<file path="config.mk">
export PLATFORM = asap7
export DESIGN_NAME = io_read_port_buffer_flat
export DESIGN_NICKNAME = d
export VERILOG_FILES = /design/src/rtl/io_read_port_buffer_pkg.sv /design/src/rtl/io_read_port_buffer_if.sv /design/src/rtl/io_buffer_storage.sv /design/src/rtl/io_read_port_buffer.sv /design/src/flat_wrapper.sv
export SDC_FILE = /design/constraint.sdc
export NUM_CORES = 1
export LEC_CHECK = 0
export BUFFER_PORTS_ARGS = -buffer_cell BUFx2_ASAP7_75t_R
export CAP_MARGIN = 20
export CORE_ASPECT_RATIO = 1.4
export CORE_MARGIN = 0.75
export CORE_UTILIZATION = 30
export CORNER = TC
export CTS_CLUSTER_DIAMETER = 40
export DETAILED_ROUTE_END_ITERATION = 8
export SYNTH_ARGS = -nofsm -noshare
export SYNTH_HDL_FRONTEND = slang
export SYNTH_HIERARCHICAL = 1
export SYNTH_MINIMUM_KEEP_SIZE = 0
export SYNTH_SLANG_ARGS = --single-unit
</file>
<file path="constraint.sdc">
# times in ps, capacitances in fF
create_clock -name clock -period 310 [get_ports clock]
set_clock_uncertainty 5 [all_clocks]
set_input_delay 46.5 -clock clock [delete_from_list [all_inputs] [get_ports clock]]
set_output_delay 46.5 -clock clock [all_outputs]
set_load 2 [all_outputs]
</file>
<file path="src/rtl/io_read_port_buffer_pkg.sv">
// io_read_port_buffer_pkg
//   Shared constants and helpers for the Datapath I/O read port buffer.
//   - DEFAULT_WORD_WIDTH : default Datapath word width.
//   - clog2_depth()      : constant function used to check the ADDR_WIDTH/DEPTH pairing
//                          at elaboration.
//   The optional occupancy output is enabled by defining IO_READ_BUFFER_COUNT_EN.

package io_read_port_buffer_pkg;

    localparam int unsigned DEFAULT_WORD_WIDTH = 36;

    // Ceiling log2; valid for value >= 1.
    function automatic int unsigned clog2_depth(input int unsigned value);
        int unsigned result;
        int unsigned rem;
        result = 0;
        rem    = value - 1;
        while (rem > 0) begin
            result = result + 1;
            rem    = rem >> 1;
        end
        return result;
    endfunction

endpackage

</file>
<file path="src/rtl/io_read_port_buffer_if.sv">
// io_read_port_buffer_if
//   Bundles the producer handshake and the Datapath read-port signals of one buffer.
//   Producer side : in_data, in_valid -> ; <- in_ready
//   Datapath side : io_rden -> ; <- io_read_EF, io_read_data, underflow
//   Modports:
//   - master : the environment (producer plus Datapath) driving the buffer.
//   - slave  : the buffer itself.

interface io_read_port_buffer_if #(
    parameter int unsigned WORD_WIDTH = io_read_port_buffer_pkg::DEFAULT_WORD_WIDTH
) ();

    logic [WORD_WIDTH-1:0] in_data;
    logic                  in_valid;
    logic                  in_ready;
    logic                  io_read_EF;
    logic [WORD_WIDTH-1:0] io_read_data;
    logic                  io_rden;
    logic                  underflow;

    modport master (
        output in_data,
        output in_valid,
        input  in_ready,
        input  io_read_EF,
        input  io_read_data,
        output io_rden,
        input  underflow
    );

    modport slave (
        input  in_data,
        input  in_valid,
        output in_ready,
        output io_read_EF,
        output io_read_data,
        input  io_rden,
        output underflow
    );

endinterface

</file>
<file path="src/rtl/io_buffer_storage.sv">
// io_buffer_storage
//   Register-array storage for io_read_port_buffer: one synchronous write port and one
//   asynchronous read port. Entries carry no reset; the owner masks reads of empty slots.
//   Ports:
//   - clock   : rising-edge clock.
//   - wr_en   : write wr_data into entry wr_addr at this edge.
//   - wr_addr : write entry index.
//   - wr_data : write word.
//   - rd_addr : read entry index.
//   - rd_data : contents of entry rd_addr (combinational).

module io_buffer_storage
    import io_read_port_buffer_pkg::*;
#(
    parameter int unsigned WORD_WIDTH = DEFAULT_WORD_WIDTH,
    parameter int unsigned DEPTH      = 4,
    parameter int unsigned ADDR_WIDTH = 2
) (
    input  logic                  clock,
    input  logic                  wr_en,
    input  logic [ADDR_WIDTH-1:0] wr_addr,
    input  logic [WORD_WIDTH-1:0] wr_data,
    input  logic [ADDR_WIDTH-1:0] rd_addr,
    output logic [WORD_WIDTH-1:0] rd_data
);

    logic [WORD_WIDTH-1:0] mem_q [DEPTH];

    always_ff @(posedge clock) begin
        if (wr_en) begin
            mem_q[wr_addr] <= wr_data;
        end
    end

    assign rd_data = mem_q[rd_addr];

endmodule

</file>
<file path="src/rtl/io_read_port_buffer.sv">
// io_read_port_buffer
//   Elastic input buffer in front of one Datapath I/O read port. Words arrive from a
//   producer over valid/ready and are presented to the Datapath as io_read_EF/io_read_data
//   with first-word fall-through from registers; io_rden retires the head word.
//   All flags come from the registered occupancy only, so there is no combinational path
//   from in_* or io_rden to any output.
//   Ports:
//   - clock      : rising-edge clock.
//   - reset_n    : asynchronous active-low reset.
//   - fill_count : registered occupancy (only when IO_READ_BUFFER_COUNT_EN is defined).
//   - bus        : io_read_port_buffer_if.slave (producer handshake + Datapath read port).
//   Build option: define IO_READ_BUFFER_COUNT_EN to expose fill_count.

module io_read_port_buffer
    import io_read_port_buffer_pkg::*;
#(
    parameter int unsigned WORD_WIDTH = DEFAULT_WORD_WIDTH,
    parameter int unsigned DEPTH      = 4,
    parameter int unsigned ADDR_WIDTH = 2
) (
    input  logic                    clock,
    input  logic                    reset_n,
`ifdef IO_READ_BUFFER_COUNT_EN
    output logic [ADDR_WIDTH:0]     fill_count,
`endif
    io_read_port_buffer_if.slave    bus
);

    if (DEPTH < 2 || ADDR_WIDTH != clog2_depth(DEPTH) || (1 << ADDR_WIDTH) != DEPTH)
    begin : g_bad_config
        $error("io_read_port_buffer: DEPTH must be a power of two >= 2 and ADDR_WIDTH == log2(DEPTH)");
    end

    localparam logic [ADDR_WIDTH:0]   FULL_COUNT = (ADDR_WIDTH + 1)'(DEPTH);
    localparam logic [ADDR_WIDTH:0]   COUNT_ONE  = (ADDR_WIDTH + 1)'(1);
    localparam logic [ADDR_WIDTH-1:0] PTR_ONE    = ADDR_WIDTH'(1);

    logic [ADDR_WIDTH-1:0] wp_q, wp_d;
    logic [ADDR_WIDTH-1:0] rp_q, rp_d;
    logic [ADDR_WIDTH:0]   count_q, count_d;
    logic                  underflow_q, underflow_d;

    logic                  in_ready;
    logic                  read_ef;
    logic                  push;
    logic                  pop;
    logic [WORD_WIDTH-1:0] rd_data;

    assign in_ready = (count_q != FULL_COUNT);
    assign read_ef  = (count_q != '0);
    assign push     = bus.in_valid && in_ready;
    assign pop      = bus.io_rden && read_ef;

    always_comb begin
        wp_d        = wp_q;
        rp_d        = rp_q;
        count_d     = count_q;
        underflow_d = underflow_q;
        // Pointers wrap for free because DEPTH is a power of two.
        if (push) begin
            wp_d = wp_q + PTR_ONE;
        end
        if (pop) begin
            rp_d = rp_q + PTR_ONE;
        end
        case ({push, pop})
            2'b10:   count_d = count_q + COUNT_ONE;
            2'b01:   count_d = count_q - COUNT_ONE;
            default: count_d = count_q;
        endcase
        if (bus.io_rden && !read_ef) begin
            underflow_d = 1'b1;
        end
    end

    always_ff @(posedge clock or negedge reset_n) begin
        if (!reset_n) begin
            wp_q        <= '0;
            rp_q        <= '0;
            count_q     <= '0;
            underflow_q <= 1'b0;
        end else begin
            wp_q        <= wp_d;
            rp_q        <= rp_d;
            count_q     <= count_d;
            underflow_q <= underflow_d;
        end
    end

    io_buffer_storage #(
        .WORD_WIDTH (WORD_WIDTH),
        .DEPTH      (DEPTH),
        .ADDR_WIDTH (ADDR_WIDTH)
    ) u_storage (
        .clock   (clock),
        .wr_en   (push),
        .wr_addr (wp_q),
        .wr_data (bus.in_data),
        .rd_addr (rp_q),
        .rd_data (rd_data)
    );

    assign bus.in_ready     = in_ready;
    assign bus.io_read_EF   = read_ef;
    // Storage entries are unreset, so the head is masked to zero while empty.
    assign bus.io_read_data = read_ef ? rd_data : '0;
    assign bus.underflow    = underflow_q;

`ifdef IO_READ_BUFFER_COUNT_EN
    assign fill_count = count_q;
`endif

endmodule

</file>
<file path="src/flat_wrapper.sv">
// flat-port wrapper written by rule: the top's interface ports become plain ports
module io_read_port_buffer_flat import io_read_port_buffer_pkg::*;
#(
    parameter int unsigned WORD_WIDTH = DEFAULT_WORD_WIDTH,
    parameter int unsigned DEPTH      = 4,
    parameter int unsigned ADDR_WIDTH = 2
)
  (clock, reset_n, bus_in_data, bus_in_valid, bus_in_ready, bus_io_read_EF, bus_io_read_data, bus_io_rden, bus_underflow);
  io_read_port_buffer_if #(.WORD_WIDTH(WORD_WIDTH)) bus_i ();
  input  logic clock;
  input  logic reset_n;
  input wire logic [$bits(bus_i.in_data)-1:0] bus_in_data;
  input wire logic [$bits(bus_i.in_valid)-1:0] bus_in_valid;
  output wire logic [$bits(bus_i.in_ready)-1:0] bus_in_ready;
  output wire logic [$bits(bus_i.io_read_EF)-1:0] bus_io_read_EF;
  output wire logic [$bits(bus_i.io_read_data)-1:0] bus_io_read_data;
  input wire logic [$bits(bus_i.io_rden)-1:0] bus_io_rden;
  output wire logic [$bits(bus_i.underflow)-1:0] bus_underflow;
  assign bus_i.in_data = bus_in_data;
  assign bus_i.in_valid = bus_in_valid;
  assign bus_in_ready = bus_i.in_ready;
  assign bus_io_read_EF = bus_i.io_read_EF;
  assign bus_io_read_data = bus_i.io_read_data;
  assign bus_i.io_rden = bus_io_rden;
  assign bus_underflow = bus_i.underflow;
  io_read_port_buffer #(.WORD_WIDTH(WORD_WIDTH), .DEPTH(DEPTH), .ADDR_WIDTH(ADDR_WIDTH)) u_core (.clock(clock), .reset_n(reset_n), .bus(bus_i));
endmodule
</file>
# Word-level counts from Yosys, hierarchy flattened
# Memory sizes are Yosys's and may differ from the RTL's.
# Cells that the tools add are included.
dict set report classes {
  n_addsub 4
  n_eq_ne 3
  mux 4
  n_reduce_logical 6
}
# cell n
set ops {}
lappend ops {{$mux 36} 1}
lappend ops {{$pmux 3 s2} 1}
lappend ops {{$add 2x1->2 const B} 2}
lappend ops {{$add 3x1->3 const B} 1}
lappend ops {{$logic_and 1x1->1} 3}
lappend ops {{$ne 3x3->1 const B} 1}
lappend ops {{$reduce_bool 3->1} 1}
lappend ops {{$sub 3x1->3 const B} 1}
lappend ops {{$eq 2x1->1 const B} 1}
lappend ops {{$eq 2x2->1 const B} 1}
lappend ops {{$mux 1} 2}
lappend ops {{$reduce_bool 2->1} 1}
lappend ops {{$logic_not 1->1} 1}
dict set report totals {
  regBits 8
  ramBits 144
  in_bits 40
  output_inout_bits 39
  wordCells 22
  mem_count 1
}
# memory words word_bits rd rd_clocked_by_memory_dff wr line
set mem_list {}
lappend mem_list {u_core.u_storage.mem_q 4 36 1 0 1 io_buffer_storage.sv:27} ;# logic [WORD_WIDTH-1:0] mem_q [DEPTH];

# Logic depth before layout (Yosys ltp)
# Gate-level depths: netlist of run 1.
dict set report logic_depth {
  word_depth 4
  ltp_mapped 8
  ltp_nobuf 5
}

# Cells and area by module
# The synthesis of run 1 kept the hierarchy.
# module n_inst cells_each area_each_um2 seq_area_each_um2
set modules_own_cells {}
lappend modules_own_cells {io_buffer_storage 1 799 98.969 41.990}
lappend modules_own_cells {io_read_port_buffer 1 91 11.416 3.033}

# Worst setup path before layout of run 1
# No wires, ideal clock.
dict set report synth_timing {
  path_type {reg2reg}
  from {reg u_core.count_q[0]}
  to {mem u_core/u_storage/mem_q[0][0] (netlist name)}
  setup_time_ps 17.4
  t_arrival_ps 261.5
  t_required_ps 287.6
  slack_ps 26.1
  path_stages_with_launch 9
  path_buffers 4
  synth_period_minus_slack_ps 283.9
  cell_sequence {DFFASRHQNx1 > NAND2x2 > OA21x2 > BUFx6f > BUFx4f > AND3x1 > BUFx6f > BUFx6f > OA21x2}
}
dict set report synth_via {
  elab_chain_cells 4
}
# element line
set synth_rtl {}
lappend synth_rtl {{start, declared} io_read_port_buffer.sv:40} ;# logic [ADDR_WIDTH:0] count_q, count_d;
lappend synth_rtl {{start signal, assigned} io_read_port_buffer.sv:85} ;# count_q <= count_d;
lappend synth_rtl {{$ne 3x3->1} io_read_port_buffer.sv:49} ;# assign in_ready = (count_q != FULL_COUNT);
lappend synth_rtl {{$logic_and 1x1->1} io_read_port_buffer.sv:51} ;# assign push = bus.in_valid && in_ready;
lappend synth_rtl {{net u_core.push} io_read_port_buffer.sv:45} ;# logic push;
lappend synth_rtl {{$mux 1} io_buffer_storage.sv:30} ;# if (wr_en) begin
lappend synth_rtl {{$mux 1 (implied by the code)} io_buffer_storage.sv:31} ;# mem_q[wr_addr] <= wr_data;
lappend synth_rtl {{end, declared} io_buffer_storage.sv:27}
# The timed path passes the listed nets, and every way through them passes these cells.

# Worst setup path in the final report of run 1
dict set report layout_timing {
  from {reg u_core.rp_q[1]}
  to {out bus_io_read_data[22]}
}
dict set report layout_via {
  elab_chain_cells 2
}
# element line
set layout_rtl {}
lappend layout_rtl {{start, declared} io_read_port_buffer.sv:39} ;# logic [ADDR_WIDTH-1:0] rp_q, rp_d;
lappend layout_rtl {{start signal, assigned} io_read_port_buffer.sv:84} ;# rp_q <= rp_d;
lappend layout_rtl {{$mem_v2 4x36} -}
lappend layout_rtl {{net u_core.rd_data[22]} io_read_port_buffer.sv:47} ;# logic [WORD_WIDTH-1:0] rd_data;
lappend layout_rtl {{$mux 36} io_read_port_buffer.sv:106} ;# assign bus.io_read_data = read_ef ? rd_data : '0;
lappend layout_rtl {{end, declared} flat_wrapper.sv:16} ;# output wire logic [$bits(bus_i.io_read_data)-1:0] bus_io_read_data;
# The timed path passes the listed nets, and every way through them passes these cells.

==> metrics.cfg, run 1 <==
[global_routing]
grt_pass1_vias=7370
gr-total-overflow=0
grt_use_total_pct=7.04
grt_max_degree=66
grt_pass1_wl_mm=3.81

[timing]
final.setup.worst_slack_ps=-69.6
setup_violations=36
drv_slew=0
fin_crit_ps=380
worstMarginPinSlew_ps=164
fmax_ghz=2.63
rsz0062_at_grt=yes
timing_hold_violations_final=0
period_share_pct=122
relSlewSlack_pct=48.9

[yosys]
netlist_area_um2=110
synth.distinct_cells=32
avgSynthCellArea_um2=0.124
synth_top_area_share_pct=38.0
yosysMostFrequentCell=DFFHQNx1
ys.flop_type=DFFHQNx1
yosysWarnings=34
ys_top_cells_by_area=DFFHQNx1 (38%), OA21x2 (10%), AO21x1 (6.4%)
yosys.area.top_type=DFFHQNx1
ys_ff_latch=152
synth.top_cells.by_count=DFFHQNx1 (144), INVx1 (118), OA21x2 (110)
synth_seq_area_share_pct=40.8
netlist_instances=890
async_flop_share_pct=5.26

[final_layout]
nets=1051
antenna_cells=0
syn_to_final_growth_pct=20.3
final_cells=1190
drive_gt1_share_pct=42.4

[drt]
ant_nets=0
initialDrtViolationCount=153
vias=7865
via_per_inst=6.61
avgRoutedWirePerCell_um=2.10
drt-total-wl_mm=2.50
post-route-drc-count=0
dr.pass1.iters=2

[clock_network]
cts_sinks=152
cts_tree=done
cts_max_level=4
cts-buffers-inserted=17
clockBufferDepth=2
path_clk_slew_ps=14
insertion_delay_ps=79
cts_root_buf=BUFx8

[die]
initial_utilization_pct=30.4
fp.dieH_um=24.2
coreArea_um2=363
die_w_um=17.7
floorplan.rows=83
io-pin-count=79
dieArea_um2=429

[critical_path]
worst_r2r_path_depth=6
worst-setup-path-type=reg2out
worstSetupEndpointType=output port
crit_start=u_core/rp_q[1]
cp_slowest_cell=DFFASRHQNx1
critPathCapture=bus_io_read_data[22]
r2r-start=u_core/count_q[1]
r2r_slack_ps=11
crit_fanout=18
worstSetupStartpointType=flip-flop
max_stage_delay_ps=61
arrival_ps=328
crit_chain=BUFx3, INVx5, BUFx6f, NAND2x1, OA211x2, AO21x1, AND2x4, BUFx2
rr_endpoint=u_core/u_storage/mem_q[0][5]
cp.required_ps=259

[pwr]
peakVddDrop_v=0.00957
powerDensity_nw_per_um2=31600
power.total_mw=4.19
leakagePower_nw=115

[placement]
place_congestion=0.529
place_inst=1097
port-buffer-count=78
dp_hpwl_mm=1.51

[status]
failed_checks=negative setup slack
status=finished with violations

[run]
drv_cap=0

[hold_path]
hp-class=in2async

[cell type report]
cell class | count | area (um2)
Clock buffer | 19 | 6.18
Clock inverter | 13 | 2.16
Fill cell | 1787 | 230
Inverter | 122 | 5.50
Multi-Input combinational cell | 541 | 53.0
Sequential cell | 152 | 45.0
Tap cell | 166 | 4.84
Tie cell | 8 | 0.350
Timing Repair Buffer | 168 | 15.7
Timing Repair inverter | 1 | 0.0875
[sequential cells by signal (all words and copies together), names as in the netlist]
signal,count
u_core/u_storage/mem_q,144
u_core/count_q,3
u_core/rp_q,2
u_core/wp_q,2
u_core/bus.underflow,1
[layer usage]
layer | routed length (um) | vias to the layer above | GRT usage, %
M7 | 0 | - | 0
M4 | 142 | 65 | 1.56
M2 | 1030 | 4295 | 16.0
M6 | 0 | 0 | 0
M1 | - | 3208 | -
M3 | 1270 | 297 | 14.6
M5 | 60 | 0 | 2.05
[per-stage QoR]
step	worst slack (ps)	hold slack, ps	area, um2	util [%]	TNS, ps
2_1_floorplan	26.1	20.3	111	-	0
3_3_place_gp	12.8	43.3	118	32.4	0
3_5_place_dp	12.2	43.4	118	32.4	0
4_1_cts	-72.8	1.55	129	35.6	-2499
5_1_grt	-80.7	0.851	133	36.6	-2719
6_report	-69.6	5.61	133	36.6	-2288
[where the power goes]
| group | switching [mW] | internal (mW) |
|---|---|---|
| Clock | 0.302 | 0.460 |
| Sequential | 0.152 | 1.12 |
| Combinational | 0.986 | 1.17 |
[logic make-up (layout without fill, tap and decap cells)]
group                     count (synthesis)  in the layout  share of synthesized area, %
DFF                                     152            152                          40.8
and+or+nand+nor                         274            276                          23.4
other                                     1              8                        0.0396
xor gates and xnor gates                  4              4                         0.608
buffers and inverters                   198            323                          11.6
AOI/OAI and AO/OA                       261            261                          23.6
[worst min path at each step]
stage / end / cells past startpoint
finish: u_core/bus.underflow / 4
global route: u_core/u_storage/mem_q[3][32] / 3
CTS: u_core/u_storage/mem_q[3][32] / 3
detailed placement: u_core/bus.underflow / 1
global placement: u_core/bus.underflow / 1
floorplan: u_core/bus.underflow / 0
[what timing repair did]
item	4_1_cts	5_1_grt
setup buffers	1	14
pin swaps	1	1
hold buffers	40	0
gates cloned	1	5
gates resized for setup	2	47
hold endpoints to repair	46	0
setup endpoints to repair	37	37
[layout by cell type (no fill, tap or decap), types with 2 or more instances in the layout]
cell	count
AO21x1	81
DFFHQNx1	144
BUFx6f	22
OR3x1	41
BUFx24	2
AND2x4	9
INVx1	115
OA21x2	110
BUFx16f	16
OR2x6	3
AO21x2	30
XNOR2x1	2
NAND2x2	3
NAND2x1	73
DFFASRHQNx1	8
OR2x2	2
CKINVDCx6p67	2
OA211x2	37
AND3x1	5
BUFx2	105
INVx2	5
OR4x1	36
XNOR2x2	2
AND2x2	29
INVx5	3
BUFx12f	7
BUFx4f	2
NOR2x1	37
BUFx3	31
AND4x1	36
INVx6	8
TIEHIx1	8
[critical path, delay by kind of cell, from the launching register on]
| kind | cells | cell delay, ps |
|---|---|---|
| buffers and inverters | 4 | 89 |
| AOI/OAI and AO/OA | 2 | 64 |
| DFF | 1 | 61 |
| and+or+nand+nor | 2 | 33 |
No activity file was read; power rests on OpenSTA's default activity.
==> run 2, diff against run 1 <==
--- a/config.mk
+++ b/config.mk
@@ -7,12 +7,15 @@
 export LEC_CHECK = 0
 export BUFFER_PORTS_ARGS = -buffer_cell BUFx2_ASAP7_75t_R
 export CAP_MARGIN = 20
+export CELL_PAD_IN_SITES_DETAIL_PLACEMENT = 0
+export CELL_PAD_IN_SITES_GLOBAL_PLACEMENT = 1
 export CORE_ASPECT_RATIO = 1.4
 export CORE_MARGIN = 0.75
 export CORE_UTILIZATION = 30
 export CORNER = TC
 export CTS_CLUSTER_DIAMETER = 40
 export DETAILED_ROUTE_END_ITERATION = 8
+export PLACE_DENSITY_LB_ADDON = 0.1
 export SYNTH_ARGS = -nofsm -noshare
 export SYNTH_HDL_FRONTEND = slang
 export SYNTH_HIERARCHICAL = 1
==> constraint.sdc (replaced) <==
# times in ps, capacitances in fF
create_clock -name clock -period 492 [get_ports clock]
set_clock_uncertainty 5 [all_clocks]
set_input_delay 73.8 -clock clock [delete_from_list [all_inputs] [get_ports clock]]
set_output_delay 73.8 -clock clock [all_outputs]
set_load 2 [all_outputs]
==> metrics.cfg, run 2 (synthesis results as in run 1) <==
[timing]
period_share_pct=95.5
fin_crit_ps=470
worstMarginPinSlew_ps=196
setup_violations=0
relSlewSlack_pct=38.7
fin_setup_tns_ps=0
timing_hold_violations_final=0
drv_slew=0
rsz0062_at_grt=no
fmax_ghz=2.13

[placement]
port-buffer-count=78
place_congestion=0.516
dp_hpwl_mm=1.53

[critical_path]
worst_r2r_path_depth=4
worstSetupStartpointType=flip-flop
max_stage_delay_ps=78
cp_top_family=buffers and inverters
path_buf_inv=3
cp_slowest_cell=DFFASRHQNx1
crit_cells=7
worst-setup-path-type=reg2out
crit_fanout=39
crit_chain=INVx5, BUFx6f, NAND2x1, OA211x2, AO21x1, AND2x2, BUFx2
cp.required_ps=413
worstSetupEndpointType=output port
arrival_ps=391

[hold_path]
hp-class=in2async

[die]
die_w_um=17.7
floorplan.rows=83
io-pin-count=79
initial_utilization_pct=30.4
coreArea_um2=363
fp.dieH_um=24.2
dieArea_um2=429

[final_layout]
multiInputGateArea_um2=52.5
fillCellCount=1863
ff_latch_area_um2=45.0
final_common_cell=DFFHQNx1
largest_registers=u_core/u_storage/mem_q: 144 flops, u_core/count_q: 3 flops
drive_gt1_share_pct=37.6
final_core_util_pct=33.9
syn_to_final_growth_pct=11.6
largest_reg_flops=144
mostFrequentLayoutCells=DFFHQNx1 (144), INVx1 (116), OA21x2 (110)
largest_register=u_core/u_storage/mem_q
antenna_cells=0
nets=975

[drt]
post-route-drc-count=0
route.m4.wl_um=112
vias=7590
drt-m2-wl_mm=1.16
dr_wl_m3_mm=1.36
drt-total-wl_mm=2.69
via_per_inst=6.81
dr.pass1.iters=4
ant_nets=0
initialDrtViolationCount=142
avgRoutedWirePerCell_um=2.41

[pwr]
pwr-share-clk_pct=18.8
p_int_mw=1.64
powerDensity_nw_per_um2=20200
leakagePower_nw=102
sw_frac_of_total_pct=34.1
peakVddDrop_v=0.00539
seq_power_share_pct=32.4
combPwrFrac_pct=48.7
p_sw_mw=0.848

[clock_network]
cts-buffers-inserted=17
cts_sinks=152
clockBufferDepth=2
cts_tree=done
cts_root_buf=BUFx8
path_clk_slew_ps=14
cts_max_level=4
insertion_delay_ps=79

[global_routing]
grt_pass1_vias=7352
grt_max_degree=111
gr-total-overflow=0
grt_pass1_wl_mm=4.07
grt_use_total_pct=7.72

[status]
status=completed

[run]
drv_cap=0

-- run 2: changes by cell type in the layout (fill, tap and decap cells not counted), sizes merged --
| cell | delta |
|---|---|
| BUF | -63 |
| CKINVDC | -3 |
| INV | -8 |
| OR2 | -2 |
-- run 2: worst paths after layout --
kind | endpoint | slack [ps] | from
setup / recovery | bus_io_read_data[14] | 22 | u_core/rp_q[1]
hold / removal | u_core/count_q[1] | 5 | reset_n
setup reg to reg | u_core/u_storage/mem_q[2][27] | 133 | u_core/wp_q[1]
hold reg to reg | u_core/bus.underflow | 53 | u_core/bus.underflow
max in group asynchronous | u_core/rp_q[0] | 457 | reset_n
min in group clock | u_core/u_storage/mem_q[3][35] | 16 | bus_in_data[35]
-- run 2: stage by stage --
step | setup slack [ps] | instance area [um2] | power, mW | hold slack, ps | instances
3_3_place_gp | 112 | 116 | 2.04 | 51.2 | 1081
2_1_floorplan | 193 | 111 | 1.89 | 47.6 | 897
5_1_grt | 3.00 | 123 | 2.59 | 1.12 | 1114
3_5_place_dp | 108 | 116 | 2.04 | 52.6 | 1081
4_1_cts | 24.5 | 123 | 2.51 | 1.87 | 1114
6_report | 22.2 | 123 | 2.49 | 4.51 | 1114
-- run 2: area by class of cell --
cell class                      count  share of cell area [%]
Multi-Input combinational cell    539                    42.6
Timing Repair Buffer               95                    6.09
Tie cell                            8                   0.284
Clock buffer                       29                    5.88
Sequential cell                   152                    36.5
Clock inverter                      3                   0.177
Inverter                          122                    4.45
Tap cell                          166                    3.93
-- run 2: what timing repair did --
item | CTS | global route
endpoints found under the setup margin | 0 | 4
endpoints found under the hold margin | 8 | 0
setup buffers | 0 | 0
resized for setup | 0 | 1
hold buffers | 1 | 0
-- run 2: power groups by stage --
stage / logic, mW / clock network, mW / registers (mW)
4_1_cts: 1.23 / 0.475 / 0.808
3_3_place_gp: 1.23 / 0 / 0.819
2_1_floorplan: 1.08 / 0 / 0.808
5_1_grt: 1.29 / 0.487 / 0.817
3_5_place_dp: 1.22 / 0 / 0.818
6_report: 1.21 / 0.468 / 0.806
-- run 2: layer usage --
metal | vias up | GRT usage [%] | share of wire (%)
M1 | 3053 | - | -
M2 | 4225 | 17.2 | 43
M3 | 253 | 16.3 | 51
M4 | 59 | 1.92 | 4.2
M5 | 0 | 1.94 | 1.9
M6 | 0 | 0 | 0
M7 | - | 0 | 0
==> run 3, diff against run 2 <==
--- a/config.mk
+++ b/config.mk
@@ -10,7 +10,6 @@
 export CELL_PAD_IN_SITES_DETAIL_PLACEMENT = 0
 export CELL_PAD_IN_SITES_GLOBAL_PLACEMENT = 1
 export CORE_ASPECT_RATIO = 1.4
-export CORE_MARGIN = 0.75
 export CORE_UTILIZATION = 30
 export CORNER = TC
 export CTS_CLUSTER_DIAMETER = 40
==> metrics.cfg, run 3 (synthesis results as in run 1) <==
[placement]
dp_hpwl_mm=1.58
place_congestion=0.525
placed_cell_area_um2=116
place_inst=1086
port-buffer-count=78

[drt]
drt-total-wl_mm=2.65
drt-m2-wl_mm=1.15
via_per_inst=6.70
route.m4.wl_um=96
dr_wl_m3_mm=1.34
dr.pass1.iters=3
avgRoutedWirePerCell_um=2.37
ant_nets=0
vias=7495
initialDrtViolationCount=113
top_layer=M5
post-route-drc-count=0

[status]
status=completed

[die]
floorplan.rows=83
io-pin-count=79
fp.dieH_um=24.7
coreArea_um2=362
initial_utilization_pct=30.5
dieArea_um2=450
die_w_um=18.2

[timing]
fmax_ghz=2.17
timing_hold_violations_final=0
fin_crit_ps=461
drv_slew=0
rsz0062_at_grt=no
relSlewSlack_pct=48.3
worstMarginPinSlew_ps=166
setup_violations=0
fin_setup_tns_ps=0
period_share_pct=93.8

[critical_path]
path_buf_inv=3
crit_cells=7
worst-setup-path-type=reg2out
worstSetupEndpointType=output port
cp_top_family=buffers and inverters
max_stage_delay_ps=75
crit_fanout=36
arrival_ps=383
worstSetupStartpointType=flip-flop
cp.required_ps=413
worst_r2r_path_depth=5
crit_chain=INVx4, BUFx3, NAND2x1, OA211x2, AO21x1, AND2x4, BUFx2
cp_slowest_cell=DFFASRHQNx1

[clock_network]
cts_max_level=4
cts_setup_buffers=0
cts_tree=done
cts-buffers-inserted=17
cts_root_buf=BUFx8
cts_hold_buf=1
path_clk_slew_ps=13
cts_sinks=152
clockBufferDepth=2
insertion_delay_ps=82
cts_resized=0

[final_layout]
antenna_cells=0
largest_registers=u_core/u_storage/mem_q: 144 flops, u_core/count_q: 3 flops
syn_to_final_growth_pct=11.7
mostFrequentLayoutCells=DFFHQNx1 (144), INVx1 (116), OA21x2 (110)
nets=981
fillCellCount=1853
largest_reg_flops=144
final_common_cell=DFFHQNx1
final_cells=1119
drive_gt1_share_pct=37.9
largest_register=u_core/u_storage/mem_q
final_area_um2=123

[pwr]
leakagePower_nw=102
powerDensity_nw_per_um2=20100
peakVddDrop_v=0.00660

[run]
drv_cap=0

[global_routing]
grt_max_degree=58
grt_use_total_pct=7.22
grt_pass1_vias=7157
grt_pass1_wl_mm=3.99
gr-total-overflow=0

[hold_path]
whs_path_depth=2
hp-class=in2reg

-- run 3: final timing paths --
path | from | endpoint | slack [ps]
setup / recovery | u_core/rp_q[1] | bus_io_read_data[19] | 31
hold / removal | bus_in_data[32] | u_core/u_storage/mem_q[3][32] | 13
setup reg to reg | u_core/count_q[0] | u_core/u_storage/mem_q[0][19] | 143
hold reg to reg | u_core/bus.underflow | u_core/bus.underflow | 51
max in group asynchronous | reset_n | u_core/rp_q[1] | 443
min in group asynchronous | reset_n | u_core/bus.underflow | 18
-- run 3: report_power, final --
part           internal, mW  total [mW]  leakage, nW  switching (mW)
combinational         0.628        1.21         57.0           0.586
clock                 0.294       0.457         11.0           0.164
sequential            0.706       0.806         34.4          0.0998
total                  1.63        2.48          102           0.850
-- run 3: per-stage QoR --
step / worst slack [ps] / total power [mW] / utilization [%] / hold slack [ps]
2_1_floorplan: 193 / 1.89 / - / 47.6
3_3_place_gp: 116 / 2.05 / 32.0 / 50.9
3_5_place_dp: 115 / 2.04 / 32.0 / 51.1
4_1_cts: 28.7 / 2.50 / 34.1 / 2.39
5_1_grt: 13.6 / 2.58 / 34.1 / 9.20
6_report: 30.6 / 2.48 / 34.1 / 13.3
-- run 3: final cells by class --
cell class / instances / area, um2 / area share, %
Clock buffer: 28 / 6.95 / 5.64
Sequential cell: 152 / 45.0 / 36.5
Tap cell: 166 / 4.84 / 3.93
Inverter: 122 / 5.47 / 4.43
Tie cell: 8 / 0.350 / 0.284
Multi-Input combinational cell: 539 / 52.5 / 42.6
Timing Repair Buffer: 101 / 7.84 / 6.36
Clock inverter: 3 / 0.277 / 0.225
-- run 3: metal layers --
layer	vias up	track usage, %
M1	3065	-
M2	4199	16.0
M3	177	15.1
M4	54	1.99
M5	0	1.96
M6	0	0
M7	-	0
-- run 3: worst reg2reg max path, stage delays in order, from the launching register on --
cell and delay (ps):
DFFASRHQNx1 83, NAND2x2 29, OA21x2 45, AND3x1 84
BUFx3 52, OA21x2 32
